--- config.mk ---
export PLATFORM = asap7
export DESIGN_NAME = ex_muldiv_unit
export DESIGN_NICKNAME = d
export VERILOG_FILES = /design/src/rtl/ex_muldiv_unit.sv
export SDC_FILE = /design/constraint.sdc
export NUM_CORES = 1
export LEC_CHECK = 0
export BUFFER_PORTS_ARGS = -buffer_cell BUFx2_ASAP7_75t_R
export CORE_MARGIN = 1
export CORE_UTILIZATION = 50
export CORNER = BC
export DETAILED_ROUTE_END_ITERATION = 8
export GPL_ROUTABILITY_DRIVEN = 0
export PLACE_DENSITY = 0.7
export SETUP_SLACK_MARGIN = 15.0
export SYNTH_ARGS = -nofsm -noshare
export SYNTH_HDL_FRONTEND = slang
export SYNTH_SLANG_ARGS = --single-unit
--- constraint.sdc ---
# times in ps, capacitances in fF
create_clock -name clk -period 1510 [get_ports clk]
set_clock_uncertainty 20 [all_clocks]
set_input_delay 226.5 -clock clk [delete_from_list [all_inputs] [get_ports clk]]
set_output_delay 226.5 -clock clk [all_outputs]
set_load 0.5 [all_outputs]
--- src/rtl/ex_muldiv_unit.sv ---
`default_nettype none
// ============================================================================
// Module   : ex_muldiv_unit
// Purpose  : Iterative RV32M multiply/divide unit in the EX stage. Operands
//            and funct3 come straight from ID/EX; the 32-bit result feeds the
//            EX result mux. One multiply/divide step is done per cycle.
// Ports    : clk     - clock, rising edge
//            rst_n   - reset, asynchronous, active-high (historical name)
//            flush   - synchronous abort back to IDLE, beats start
//            start   - M-extension instruction valid in EX
//            op      - funct3 (MUL,MULH,MULHSU,MULHU,DIV,DIVU,REM,REMU)
//            opA/opB - rs1/rs2 after forwarding
//            busy    - combinational stall request to the hazard unit
//            done    - registered one-cycle completion pulse
//            result  - registered result, held until the next completion
// Config   : MULDIV_DIV_EN - when defined, builds the restoring divider;
//            otherwise ops 4-7 complete on the fast path with result 0.
// Revision : 1.0 - initial release
// ============================================================================
module ex_muldiv_unit #(
    parameter int XLEN = 32
) (
    input  logic            clk,
    input  logic            rst_n,
    input  logic            flush,
    input  logic            start,
    input  logic [2:0]      op,
    input  logic [XLEN-1:0] opA,
    input  logic [XLEN-1:0] opB,
    output logic            busy,
    output logic            done,
    output logic [XLEN-1:0] result
);

    typedef enum logic [1:0] {
        S_IDLE = 2'd0,
        S_CALC = 2'd1,
        S_DONE = 2'd2
    } state_t;

    state_t              state, state_nx;
    logic [4:0]          cnt;
    logic [2:0]          op_q;
    logic [XLEN-1:0]     a_mag;
    logic                neg_res;

    // Multiply accumulator: upper half collects partial sums, lower half
    // starts as the multiplier and is shifted out one bit per step.
    logic [2*XLEN-1:0]   acc, acc_nx, prod_fin;
    logic [XLEN:0]       mul_sum;

    logic                a_signed, b_signed, sign_a, sign_b;
    logic [XLEN-1:0]     a_abs, b_abs;
    logic                fast;
    logic [XLEN-1:0]     fast_res, calc_res;
    logic                last;

    always_comb begin
        a_signed = (op == 3'd1) || (op == 3'd2) || (op == 3'd4) || (op == 3'd6);
        b_signed = (op == 3'd1) || (op == 3'd4) || (op == 3'd6);
        sign_a   = a_signed & opA[XLEN-1];
        sign_b   = b_signed & opB[XLEN-1];
        a_abs    = sign_a ? -opA : opA;
        b_abs    = sign_b ? -opB : opB;
    end

    assign last = (state == S_CALC) && (cnt == 5'd31);

    always_comb begin
        mul_sum  = {1'b0, acc[2*XLEN-1:XLEN]} + (acc[0] ? {1'b0, a_mag} : '0);
        acc_nx   = {mul_sum, acc[XLEN-1:1]};
        prod_fin = neg_res ? -acc_nx : acc_nx;
    end

`ifdef MULDIV_DIV_EN
    logic [XLEN-1:0]     b_mag;
    logic                neg_rem;
    logic [XLEN:0]       rem, rem_nx;
    logic [XLEN-1:0]     quo, quo_nx, q_fin, r_fin;
    logic [XLEN+1:0]     shifted, diff;

    // Restoring step: bring in the next dividend bit (MSB first, taken from
    // the top of quo), trial-subtract, keep the difference if no borrow.
    // Quotient bits shift into quo from the bottom as dividend bits leave.
    always_comb begin
        shifted = {rem, quo[XLEN-1]};
        diff    = shifted - {2'b00, b_mag};
        rem_nx  = diff[XLEN+1] ? shifted[XLEN:0] : diff[XLEN:0];
        quo_nx  = {quo[XLEN-2:0], ~diff[XLEN+1]};
        q_fin   = neg_res ? -quo_nx : quo_nx;
        r_fin   = neg_rem ? -rem_nx[XLEN-1:0] : rem_nx[XLEN-1:0];
    end

    // Divide by zero and signed overflow bypass the loop entirely.
    always_comb begin
        fast     = 1'b0;
        fast_res = '0;
        if (op[2]) begin
            if (opB == '0) begin
                fast     = 1'b1;
                fast_res = op[1] ? opA : '1;
            end else if (!op[0] && (opA == {1'b1, {(XLEN-1){1'b0}}}) && (opB == '1)) begin
                fast     = 1'b1;
                fast_res = op[1] ? '0 : opA;
            end
        end
    end

    always_comb begin
        if (op_q[2])
            calc_res = op_q[1] ? r_fin : q_fin;
        else if (op_q == 3'd0)
            calc_res = prod_fin[XLEN-1:0];
        else
            calc_res = prod_fin[2*XLEN-1:XLEN];
    end
`else
    // No divider: every divide/remainder op completes immediately with 0.
    assign fast     = op[2];
    assign fast_res = '0;
    assign calc_res = (op_q == 3'd0) ? prod_fin[XLEN-1:0] : prod_fin[2*XLEN-1:XLEN];
`endif

    always_comb begin
        state_nx = state;
        case (state)
            S_IDLE:  if (start) state_nx = fast ? S_DONE : S_CALC;
            S_CALC:  if (last)  state_nx = S_DONE;
            S_DONE:  state_nx = S_IDLE;
            default: state_nx = S_IDLE;
        endcase
        if (flush) state_nx = S_IDLE;
    end

    assign busy = ((state == S_IDLE) && start && !flush) || (state == S_CALC);

    always_ff @(posedge clk or posedge rst_n) begin
        if (rst_n) begin
            state   <= S_IDLE;
            cnt     <= 5'd0;
            done    <= 1'b0;
            result  <= '0;
            op_q    <= 3'd0;
            a_mag   <= '0;
            neg_res <= 1'b0;
            acc     <= '0;
`ifdef MULDIV_DIV_EN
            b_mag   <= '0;
            neg_rem <= 1'b0;
            rem     <= '0;
            quo     <= '0;
`endif
        end else begin
            state <= state_nx;
            done  <= (state_nx == S_DONE);
            case (state)
                S_IDLE: begin
                    if (start && !flush) begin
                        op_q    <= op;
                        a_mag   <= a_abs;
                        neg_res <= sign_a ^ sign_b;
                        cnt     <= 5'd0;
                        acc     <= {{XLEN{1'b0}}, b_abs};
`ifdef MULDIV_DIV_EN
                        b_mag   <= b_abs;
                        neg_rem <= sign_a;
                        rem     <= '0;
                        quo     <= a_abs;
`endif
                        if (fast) result <= fast_res;
                    end
                end
                S_CALC: begin
                    if (!flush) begin
                        acc <= acc_nx;
`ifdef MULDIV_DIV_EN
                        rem <= rem_nx;
                        quo <= quo_nx;
`endif
                        cnt <= cnt + 5'd1;
                        // Sign correction happens on the final step.
                        if (last) result <= calc_res;
                    end
                end
                default: ;
            endcase
        end
    end

endmodule
`default_nettype wire

Word-level counts from Yosys, hierarchy flattened

Index checks and enable logic that the tools add are counted.

Bits in registers: 140
Output and inout bits: 34
Input port bits: 71

$add $sub $neg: 5
Mux-type cells: 21
Reduce and logical (&&, ||, !) cells: 17
Equality and inequality tests: 11
Bitwise gates (word level): 3

Operators with widths:

| kind                  | number |
|---|---|
| $mux W32              | 8 |
| $mux W64              | 3 |
| $pmux W64 S2          | 1 |
| $neg A32 Y32          | 2 |
| $neg A64 Y64          | 1 |
| $pmux W32 S2          | 1 |
| $add A32 B32 Y33      | 1 |
| $mux W5               | 2 |
| $pmux W5 S2           | 1 |
| $mux W2               | 4 |
| $eq A3 B3 Y1 const B  | 2 |
| $logic_or A1 B1 Y1    | 6 |
| $ne A2 B2 Y1 const B  | 3 |
| $add A5 B1 Y5 const B | 1 |
| $eq A5 B5 Y1 const B  | 1 |
| $reduce_and A5 Y1     | 1 |
| $logic_and A1 B1 Y1   | 4 |
| $pmux W2 S2           | 1 |
| $eq A3 B1 Y1 const B  | 1 |
| $eq A3 B2 Y1 const B  | 1 |
| $logic_not A3 Y1      | 1 |
| $reduce_and A3 Y1     | 1 |
| $and A1 B1 Y1         | 2 |
| $eq A2 B1 Y1 const B  | 1 |
| 7 further kinds       | 7 |

Longest topological paths before layout

Gate-level depths: netlist (run 1).

Depth after elaboration: 8
Depth in mapped cells: 19
Depth with buffers taken out: 14

Least setup slack after synthesis (run 1)

Ideal clock, no wire load.

Kind: input port to flip-flop
Start point: input opA[4]
End point: register a_mag[31]
Data required time: 1474.6 ps
Path slack: 890.9 ps
Setup time: 15.4 ps
Stages on the path: 12
Path buffers: 0
Arrival time: 583.7 ps
Path through: OR5x1 > OR4x1 > OR5x1 > OR5x1 > OR3x1 > OR3x1 > OR4x1 > OR3x1 > OR3x1 > OA211x2 > OR3x1 > OAI21x1

Cells in the longest elaborated chain, start to end: 2

Ends and longest elaborated chain:

| element              | RTL line | text |
|---|---|---|
| start, declared      | 28       | `input logic [XLEN-1:0] opA,` |
| $neg A32 Y32         | 63       | `a_abs = sign_a ? -opA : opA;` |
| $mux W32             | 63       |  |
| end signal, assigned | 160      | `a_mag <= a_abs;` |
| end, declared        | 44       | `logic [XLEN-1:0] a_mag;` |

No other way between the ends.
A chain may end at the register's enable or synchronous reset.

Worst setup path after layout (run 1)

Start point: input opA[3]
End point: register a_mag[31]

Same word-level chain as after synthesis.

==> flow_metrics.env, run 1 <==
export IMPL_max_cap_violations=0
export IMPL_synth_adder_area_share_pct=1.12
export IMPL_dieArea_um2=498
export IMPL_setup_viol=0
export IMPL_io_pins=105
export IMPL_slew_headroom_pct=-21.0
export IMPL_diodes=0
export IMPL_hold_class="register to register"
export IMPL_synth_area_leader_cell="DFFASRHQNx1"
export IMPL_netlist_area_leader_share_pct=25.5
export IMPL_synth_cells=1611
export IMPL_drive_gt1_share_pct=33.6
export IMPL_grt_max_degree=96
export IMPL_worstSetupEndpointType="register"
export IMPL_core_area_um2=405
export IMPL_post_dp_hpwl_um=3600
export IMPL_crit_arrival_ps=626
export IMPL_die_height_um=22.3
export IMPL_p_sw_share_pct=44.2
export IMPL_max_freq_mhz=1670
export IMPL_vias=15900
export IMPL_synth_area_per_cell_um2=0.128
export IMPL_ctsLongestPathBuffers=2
export IMPL_drt_iter0_markers=564
export IMPL_synth_comb_area_leader="compound AO/OA/AOI/OAI gates"
export IMPL_multi_input_area_um2=140
export IMPL_yosys_area_share_xor_xnor_pct=14.1
export IMPL_cts_resized=0
export IMPL_syn_area_um2=207
export IMPL_avgRoutedWirePerCell_um=2.51
export IMPL_p_comb_share_pct=65.3
export IMPL_ys_flop_type="DFFASRHQNx1"
export IMPL_cts_setup_buffers=0
export IMPL_ys_warn_count=1
export IMPL_stdcell_count=1912
export IMPL_p_clk_share_pct=13.5
export IMPL_placed_cells=1881
export IMPL_register_area_um2=52.7
export IMPL_num_nets_final=1824
export IMPL_grt_pass1_wl_um=7360
export IMPL_tns_ps=0
export IMPL_final_max_slew_viol_count=49
export IMPL_vias_per_cell=8.30
export IMPL_critPathRequiredTime_ps=1536
export IMPL_yosysSeqAreaShare_pct=25.5
export IMPL_switchingPower_w=0.000496
export IMPL_clock_root_buffer="BUFx4"
export IMPL_path_class="input port to register"
export IMPL_vdd_ir_drop_max_v=0.00156
export IMPL_h_tree_depth=4
export IMPL_port_buffers=104
export IMPL_worstMarginPinSlew_ps=387
export IMPL_async_reset_ff_share_pct=100
export IMPL_intPower_w=0.000625
export IMPL_postCtsHoldBufs=0
export IMPL_cts_buffers=17
export IMPL_hold_viol_final=0
export IMPL_powerDensity_mw_per_mm2=5070
export IMPL_drtPass1Iterations=5
export IMPL_clock_latency_ps=67
export IMPL_startpoint_type="input port"
export IMPL_ys_ff_latch=139
export IMPL_min_period_ps=600
export IMPL_rsz0062_at_grt="no"
export IMPL_grt_usage_pct=11.4
export IMPL_clk_pin_slew_ps=12
export IMPL_n_fill_cell=2145
export IMPL_p_leak_nw=131
export IMPL_drc=0
export IMPL_synth_compound_area_share_pct=28.6
export IMPL_cts_sinks=139
export IMPL_cts_tree="done"
export IMPL_grt_overflow=0
export IMPL_wl_um=4790
export IMPL_dieWidth_um=22.3
export IMPL_yosys_top_cells_area="DFFASRHQNx1 (26%), XNOR2x2 (9.5%), AO21x1 (6.5%), XOR2x2 (4.7%), NAND2x1 (4.6%)"
export IMPL_synth_simple_gate_area_share_pct=23.7
export IMPL_status="finished with violations"
export IMPL_ant_nets=0
export IMPL_pwr_share_seq_pct=21.2
export IMPL_violations="max-slew violations"
export IMPL_start_util_pct=51.1
export IMPL_rows=74
export IMPL_finalCritPeriodShare_pct=39.8
export IMPL_ys_types=40
export IMPL_cp_max_fo=5
export IMPL_grt_pass1_vias=13700
export IMPL_area_growth_pct=7.15
-- placed cells by master (no fill, tap or decap), drive strengths merged, types with 2 or more instances in the layout --
cell,count
NAND2,108
MAJ,16
AO31,20
OA22,5
NOR2,53
AOI22,4
AND3,74
AOI21,35
AND5,16
AOI221,3
AO221,9
OA21,86
OA211,50
INV,121
OA31,9
AO211,2
XNOR2,122
AO22,6
OR5,8
AO32,26
AND2,40
DFFASRHQN,139
OR4,21
NOR3,8
BUF,135
OAI22,16
TIEHI,139
AND4,45
XOR2,60
NAND3,12
OAI21,66
OR2,36
AOI211,13
OR3,104
AO21,153
-- layer usage --
metal / up-vias / part of all wire [%] / wire length (um) / track usage, %
M1: 5876 / - / - / -
M2: 8895 / 39 / 1860 / 28.5
M3: 994 / 48 / 2320 / 22.2
M4: 103 / 10 / 488 / 2.46
M5: 2 / 2.4 / 117 / 2.55
M6: 0 / 0.063 / 3 / 0
M7: - / 0 / 0 / 0
-- logic make-up (layout without fill, tap and decap cells) --
group           count (synthesis)  count (layout)
fa+ha+maj                      17              17
buf+inv                       241             256
simple gates                  525             525
other cells                     1             139
xor+xnor                      182             182
flops                         139             139
compound gates                506             506
-- flip-flops by register name, indices dropped and copies added, names as in the netlist --
register and count:
a_mag 32, acc 64, cnt 5, done 1
neg_res 1, op_q 3, result 32, state 1
-- power groups by stage --
stage | Sequential, W | Clock, W | Combinational [W]
floorplan | 0.000188 | 0 | 0.000698
detailed placement | 0.000240 | 0 | 0.000721
CTS | 0.000237 | 0.000151 | 0.000723
global route | 0.000242 | 0.000156 | 0.000753
global placement | 0.000239 | 0 | 0.000716
finish | 0.000238 | 0.000151 | 0.000732
-- final cells by class --
| class | count | share of cell area [%] |
|---|---|---|
| clock buffers | 24 | 2.13 |
| well taps | 148 | 1.95 |
| repair buffers | 111 | 3.75 |
| flip-flops and latches | 139 | 23.8 |
| multi-input cells | 1230 | 63.1 |
| inverters | 114 | 2.27 |
| clock inverters | 7 | 0.277 |
| tie cells | 139 | 2.75 |
-- worst max-delay path, cell delays in order --
cell	delay, ps
BUFx2	13
OR5x1	42
OR4x1	39
OR5x1	45
OR5x1	43
OR3x1	34
OR3x1	35
OR4x1	36
OR3x1	29
OR3x1	26
OA211x2	24
OR3x1	23
OAI21x1	7
-- cells in the mapped netlist (all sizes together) (50+ instances only) --
| cell type | count |
|---|---|
| NOR2 | 53 |
| AO21 | 153 |
| INV | 114 |
| NAND2 | 108 |
| XOR2 | 60 |
| OA211 | 50 |
| DFFASRHQN | 139 |
| OAI21 | 66 |
| OA21 | 86 |
| XNOR2 | 122 |
| OR3 | 104 |
| BUF | 127 |
| AND3 | 74 |
-- worst paths after layout --
check | from | end | slack [ps] | cells after the start
setup reg to reg | acc[0]$_DFFE_PP0P_ | result[30]$_DFFE_PP0P_ | 961 | 13
hold / removal | result[0]$_DFFE_PP0P_ | result[0]$_DFFE_PP0P_ | 18 | 1
setup / recovery | opA[3] | a_mag[31]$_DFFE_PP0P_ | 910 | 13
max in group asynchronous | rst_n | a_mag[6]$_DFFE_PP0P_ | 1187 | 3
hold reg to reg | result[0]$_DFFE_PP0P_ | result[0]$_DFFE_PP0P_ | 18 | 1
min in group asynchronous | rst_n | result[15]$_DFFE_PP0P_ | 167 | 2
-- through the flow --
stage / worst slack [ps] / power [W] / utilization, % / hold slack (ps) / area (um^2)
after floorplan: 891 / 0.000886 / - / 16.9 / 213
after global placement: 847 / 0.000955 / 53.4 / 18.4 / 216
after detailed placement: 844 / 0.000961 / 53.4 / 18.4 / 216
after CTS: 911 / 0.00111 / 54.7 / 18.6 / 221
after global routing: 902 / 0.00115 / 54.7 / 19.8 / 221
final: 910 / 0.00112 / 54.7 / 18.5 / 221
No activity file was read; power rests on OpenSTA's default activity.
==> run 2: changes to the inputs <==
--- a/config.mk
+++ b/config.mk
@@ -5,6 +5,7 @@
 export SDC_FILE = /design/constraint.sdc
 export NUM_CORES = 1
 export LEC_CHECK = 0
+export ABC_AREA = 1
 export BUFFER_PORTS_ARGS = -buffer_cell BUFx2_ASAP7_75t_R
 export CORE_MARGIN = 1
 export CORE_UTILIZATION = 50
==> constraint.sdc (replaced) <==
# times in ps, capacitances in fF
create_clock -name clk -period 590 [get_ports clk]
set_clock_uncertainty 20 [all_clocks]
set_input_delay 88.5 -clock clk [delete_from_list [all_inputs] [get_ports clk]]
set_output_delay 88.5 -clock clk [all_outputs]
set_load 0.5 [all_outputs]
==> flow_metrics.env, run 2 <==
export IMPL_status="complete, no violations"
export IMPL_num_nets_final=2030
export IMPL_postCtsHoldBufs=0
export IMPL_synth_cells=1748
export IMPL_p_leak_nw=124
export IMPL_netlist_top_cells_count="INVx1 (268), NOR2x1 (245), NAND2x1 (189), AO21x1 (144), DFFASRHQNx1 (139)"
export IMPL_synth_area_leader_cell="DFFASRHQNx1"
export IMPL_powerDensity_mw_per_mm2=8430
export IMPL_vdd_ir_drop_max_v=0.00312
export IMPL_drc=0
export IMPL_ctsLongestPathBuffers=2
export IMPL_grt_pass1_wl_um=7360
export IMPL_syn_area_um2=207
export IMPL_final_cell_mix="INVx1 (267), NOR2x1 (245), NAND2x1 (189)"
export IMPL_cts_tree="done"
export IMPL_clock_latency_ps=66
export IMPL_worstMarginPinSlew_ps=204
export IMPL_stdcell_count=2120
export IMPL_pre_cts_ws_ps=104
export IMPL_final_common_cell="INVx1"
export IMPL_vias_per_cell=7.37
export IMPL_min_period_ps=469
export IMPL_path_class="register to register"
export IMPL_io_pins=105
export IMPL_setup_viol=0
export IMPL_avgRoutedWirePerCell_um=2.22
export IMPL_final_max_slew_viol_count=0
export IMPL_clk_pin_slew_ps=12
export IMPL_tns_ps=0
export IMPL_slew_headroom_pct=36.1
export IMPL_rows=75
export IMPL_ys_flop_type="DFFASRHQNx1"
export IMPL_grt_max_degree=82
export IMPL_drt_iter0_markers=367
export IMPL_n_fill_cell=2364
export IMPL_cts_setup_buffers=0
export IMPL_synth_area_per_cell_um2=0.119
export IMPL_yosysSeqAreaShare_pct=25.4
export IMPL_post_dp_hpwl_um=3840
export IMPL_max_cap_violations=0
export IMPL_yosys_top_cells_area="DFFASRHQNx1 (25%), NOR2x1 (10%), XOR2x2 (8.8%), NAND2x1 (8.0%), AOI21x1 (7.0%)"
export IMPL_port_buffers=104
export IMPL_ys_types=38
export IMPL_worstSetupEndpointType="register"
export IMPL_core_area_um2=411
export IMPL_hold_viol_final=0
export IMPL_start_util_pct=50.4
export IMPL_max_freq_mhz=2130
export IMPL_diodes=0
export IMPL_drive_gt1_share_pct=19.7
export IMPL_hold_class="input port to async pin"
export IMPL_ys_ff_latch=139
export IMPL_async_reset_ff_share_pct=100
export IMPL_regMostFlops="acc"
export IMPL_crit_arrival_ps=496
export IMPL_cts_buffers=17
export IMPL_dieArea_um2=500
export IMPL_critPathRequiredTime_ps=618
export IMPL_dieWidth_um=22.4
export IMPL_clock_root_buffer="BUFx4"
export IMPL_rsz0062_at_grt="no"
export IMPL_ys_warn_count=1
export IMPL_top_regs="acc: 64 flops, a_mag: 32 flops, result: 32 flops"
export IMPL_cts_resized=0
export IMPL_fin_ws_ps=121
export IMPL_grt_overflow=0
export IMPL_largest_reg_flops=64
export IMPL_cp_max_fo=21
export IMPL_netlist_area_leader_share_pct=25.4
export IMPL_finalCritPeriodShare_pct=79.4
export IMPL_wl_um=4700
export IMPL_placed_cells=2089
export IMPL_grt_usage_pct=11.4
export IMPL_synth_most_common_cell="INVx1"
export IMPL_area_growth_pct=8.97
export IMPL_startpoint_type="register"
export IMPL_die_height_um=22.4
export IMPL_cts_sinks=139
export IMPL_vias=15600
export IMPL_drtPass1Iterations=4
export IMPL_h_tree_depth=4
export IMPL_grt_pass1_vias=14200
export IMPL_ant_nets=0
run 2: cell count changes after synthesis, sizes merged, moves of 29 or more:
cell / delta
OR2: -29
AOI21: +90
OR3: -101
NOR2: +198
XNOR2: -111
AND4: -36
OA211: -48
OA21: -29
OAI21: +56
XOR2: +55
NAND2: +86
INV: +155
BUF: -64
run 2: path summary, 6_finish.rpt:
check,from,end,slack [ps],depth (start not counted)
min,rst_n,op_q[0]$_DFFE_PP0P_,15,2
max in group asynchronous,rst_n,acc[56]$_DFFE_PP0P_,430,3
min reg2reg,cnt[1]$_DFFE_PP0P_,cnt[1]$_DFFE_PP0P_,20,1
max reg2reg,acc[0]$_DFFE_PP0P_,result[23]$_DFFE_PP0P_,121,19
max,acc[0]$_DFFE_PP0P_,result[23]$_DFFE_PP0P_,121,19
min in group clk,opA[31],a_mag[31]$_DFFE_PP0P_,18,3
run 2: per-stage QoR:
| step | utilization, % | cell area, um^2 | power [W] | hold WS (ps) |
|---|---|---|---|---|
| 2_1_floorplan | - | 213 | 0.00144 | 16.9 |
| 3_3_place_gp | 53.8 | 221 | 0.00154 | 18.5 |
| 3_5_place_dp | 53.8 | 221 | 0.00155 | 19.3 |
| 4_1_cts | 55.0 | 226 | 0.00190 | 14.9 |
| 5_1_grt | 55.0 | 226 | 0.00197 | 14.0 |
| 6_report | 55.0 | 226 | 0.00190 | 14.7 |
run 2: layout make-up:
| cell class | count | area [um^2] | area share [%] |
|---|---|---|---|
| Multi-Input combinational cell | 1276 | 137 | 60.8 |
| Sequential cell | 139 | 52.7 | 23.3 |
| Inverter | 269 | 11.8 | 5.23 |
| Timing Repair Buffer | 116 | 8.69 | 3.85 |
| Tie cell | 139 | 6.08 | 2.69 |
| Tap cell | 150 | 4.37 | 1.94 |
| Clock buffer | 22 | 4.05 | 1.79 |
| Clock inverter | 9 | 0.773 | 0.342 |
run 2: power by group:
group          internal, W  switching (W)  leakage, nW
clock network     0.000199       0.000152         4.37
logic             0.000462       0.000638          104
registers         0.000353      0.0000994         14.9
total              0.00101       0.000890          124
run 2: logic make-up (layout without fill, tap and decap cells):
kind of cell,Yosys count,after routing,synth area share (%)
adder cells (fa/ha/maj),1,1,0.0984
XOR/XNOR,126,126,9.75
AO/OA/AOI/OAI,533,533,28.3
other,1,139,0.0211
buffers and inverters,332,416,8.27
AND/OR/NAND/NOR,616,616,28.1
flip-flops,139,139,25.4
run 2: routing by layer:
metal / up-vias / part of all wire (%) / GRT usage, % / wire length [um]
M1: 5986 / - / - / -
M2: 8621 / 39 / 28.0 / 1820
M3: 895 / 48 / 22.3 / 2260
M4: 110 / 11 / 2.96 / 494
M5: 2 / 2.6 / 2.76 / 122
M6: 0 / 0 / 0 / 0
M7: - / 0 / 0 / 0
run 2: worst max-delay path, stage by stage, from the launching register on:
cell         delay (ps)
DFFASRHQNx1          74
BUFx3                43
NOR2x1               27
NOR2x1               20
NOR2x1               19
NAND2x1              20
NOR2x1               15
NAND2x1              14
NOR2x1               17
NOR2x1               12
XOR2x2               28
NAND2x1              12
NOR2x1               15
NAND2x2              15
NOR2x2               14
NAND2x2              15
NAND2x1              11
XOR2x2               28
AOI21x1               8
OAI21x1              11
==> run 3: changes to the inputs <==
--- a/config.mk
+++ b/config.mk
@@ -5,7 +5,7 @@
 export SDC_FILE = /design/constraint.sdc
 export NUM_CORES = 1
 export LEC_CHECK = 0
-export ABC_AREA = 1
+export ABC_AREA = 0
 export BUFFER_PORTS_ARGS = -buffer_cell BUFx2_ASAP7_75t_R
 export CORE_MARGIN = 1
 export CORE_UTILIZATION = 50
==> constraint.sdc (replaced) <==
# times in ps, capacitances in fF
create_clock -name clk -period 440 [get_ports clk]
set_clock_uncertainty 20 [all_clocks]
set_input_delay 66 -clock clk [delete_from_list [all_inputs] [get_ports clk]]
set_output_delay 66 -clock clk [all_outputs]
set_load 0.5 [all_outputs]
==> flow_metrics.env, run 3 (same netlist as run 1, synthesis figures left out) <==
export IMPL_status="finished with violations"
export IMPL_violations="negative setup slack"
export IMPL_startpoint_type="register"
export IMPL_regMostFlops="acc"
export IMPL_h_tree_depth=4
export IMPL_area_growth_pct=14.0
export IMPL_crit_cells=13
export IMPL_cts_tree="done"
export IMPL_powerDensity_mw_per_mm2=17800
export IMPL_die_height_um=22.3
export IMPL_cts_sinks=139
export IMPL_path_class="register to register"
export IMPL_clock_latency_ps=71
export IMPL_num_nets_final=1951
export IMPL_setup_viol=4
export IMPL_final_util_pct=58.2
export IMPL_grt_pass1_vias=14400
export IMPL_crit_chain="BUFx10, BUFx12f, OR2x2, XOR2x2, OA211x2, AO32x1, AO221x1, AOI21x1, XOR2x2, AND4x1, AND4x1, OR3x1, AO32x1"
export IMPL_critPathTopFamily="compound AO/OA/AOI/OAI gates"
export IMPL_drive_gt1_share_pct=39.3
export IMPL_fin_ws_ps=-1.78
export IMPL_io_pins=105
export IMPL_pre_cts_ws_ps=-16.4
export IMPL_cts_buffers=17
export IMPL_crit_arrival_ps=475
export IMPL_tns_ps=-4.05
export IMPL_post_dp_hpwl_um=3820
export IMPL_min_period_ps=442
export IMPL_port_buffers=104
export IMPL_vdd_ir_drop_max_v=0.00621
export IMPL_hold_viol_final=0
export IMPL_crit_buf_inv=2
export IMPL_ant_nets=0
export IMPL_slew_headroom_pct=41.8
export IMPL_dieWidth_um=22.3
export IMPL_drc=0
export IMPL_clk_pin_slew_ps=12
export IMPL_grtUsagem3_pct=24.1
export IMPL_grt_usage_pct=11.9
export IMPL_vias=16700
export IMPL_avgRoutedWirePerCell_um=2.47
export IMPL_p_leak_nw=144
export IMPL_worstSetupEndpointType="register"
export IMPL_max_freq_mhz=2260
export IMPL_clock_root_buffer="BUFx4"
export IMPL_rsz0062_at_grt="yes"
export IMPL_critPathRequiredTime_ps=474
export IMPL_final_cell_mix="AO21x1 (153), DFFASRHQNx1 (139), TIEHIx1 (139)"
export IMPL_wl_um=5030
export IMPL_dieArea_um2=498
export IMPL_diodes=0
export IMPL_core_area_um2=405
export IMPL_ctsLongestPathBuffers=2
export IMPL_grt_pass1_wl_um=7700
export IMPL_m2_usage_pct=28.8
export IMPL_final_common_cell="AO21x1"
export IMPL_r2r_cells=13
export IMPL_worstMarginPinSlew_ps=186
export IMPL_drtPass1Iterations=4
export IMPL_finalCritPeriodShare_pct=100
export IMPL_top_regs="acc: 64 flops, a_mag: 32 flops, result: 32 flops"
export IMPL_critical_path_slowest_cell="DFFASRHQNx1"
export IMPL_max_cap_violations=0
export IMPL_drt_iter0_markers=494
export IMPL_total_power_w=0.00420
export IMPL_rows=74
export IMPL_vias_per_cell=8.18
export IMPL_largest_reg_flops=64
export IMPL_start_util_pct=51.1
export IMPL_grt_max_degree=81
export IMPL_grtUsagem4_pct=2.92
export IMPL_cp_max_fo=60
export IMPL_grt_busiest_layer="M2"
export IMPL_hold_class="input port to async pin"
export IMPL_slowest_delay_ps=49
export IMPL_grt_overflow=0
export IMPL_final_max_slew_viol_count=0
==> run 3: changes by cell type in the layout (fill, tap and decap cells not counted), moves of 90 or more <==
cell     delta
BUFx3     +103
NOR2x1    -196
AOI21x1    -90
INVx1     -154
OR3x1     +100
XNOR2x2   +111
==> run 3: power breakdown <==
part	switching [W]	internal, W	total, W	leakage (nW)
Clock	0.000207	0.000272	0.000479	4.39
Combinational	0.00139	0.00156	0.00295	124
Sequential	0.000229	0.000547	0.000776	15.4
==> run 3: worst paths after layout <==
kind / start / endpoint / slack [ps]
worst min register to register: result[12]$_DFFE_PP0P_ / result[12]$_DFFE_PP0P_ / 18
max in group asynchronous: rst_n / a_mag[6]$_DFFE_PP0P_ / 284
worst max register to register: acc[0]$_DFFE_PP0P_ / result[30]$_DFFE_PP0P_ / -2
worst max-delay path: acc[0]$_DFFE_PP0P_ / result[30]$_DFFE_PP0P_ / -2
worst min-delay path: rst_n / result[2]$_DFFE_PP0P_ / 2
min in group clk: flush / result[7]$_DFFE_PP0P_ / 5
==> run 3: metal layers <==
| layer | vias to the layer above | wire length [um] |
|---|---|---|
| M2 | 9364 | 1860 |
| M7 | - | 0 |
| M5 | 0 | 103 |
| M4 | 103 | 553 |
| M1 | 6131 | - |
| M3 | 1086 | 2510 |
| M6 | 0 | 0 |
==> run 3: cell type report <==
type,count,area (um^2)
clock buffers,23,4.17
clock inverters,9,0.729
fillers,2216,169
inverters,114,5.02
multi-input cells,1230,142
flip-flops and latches,139,52.7
well taps,148,4.32
tie cells,139,6.08
repair buffers,238,20.2
==> run 3: tightest hold or removal path, stage by stage <==
cell	delay, ps
BUFx2	10
BUFx2	14
INVx3	27
==> run 3: per-stage QoR <==
step | hold slack, ps | std cells | area, um^2
global placement | 18.1 | 1986 | 227
finish | 2.22 | 2040 | 235
CTS | 0.294 | 2027 | 233
floorplan | 16.9 | 1749 | 215
detailed placement | 18.2 | 1986 | 227
global route | 1.53 | 2040 | 235
==> run 3: what timing repair did <==
item | in CTS | in global routing
hold buffers | 2 | 4
cloned | 1 | 0
pin swaps | 10 | 18
gates resized for setup | 11 | 13
endpoints found under the setup margin | 14 | 14
hold endpoints to repair | 2 | 4
setup buffers | 6 | 9
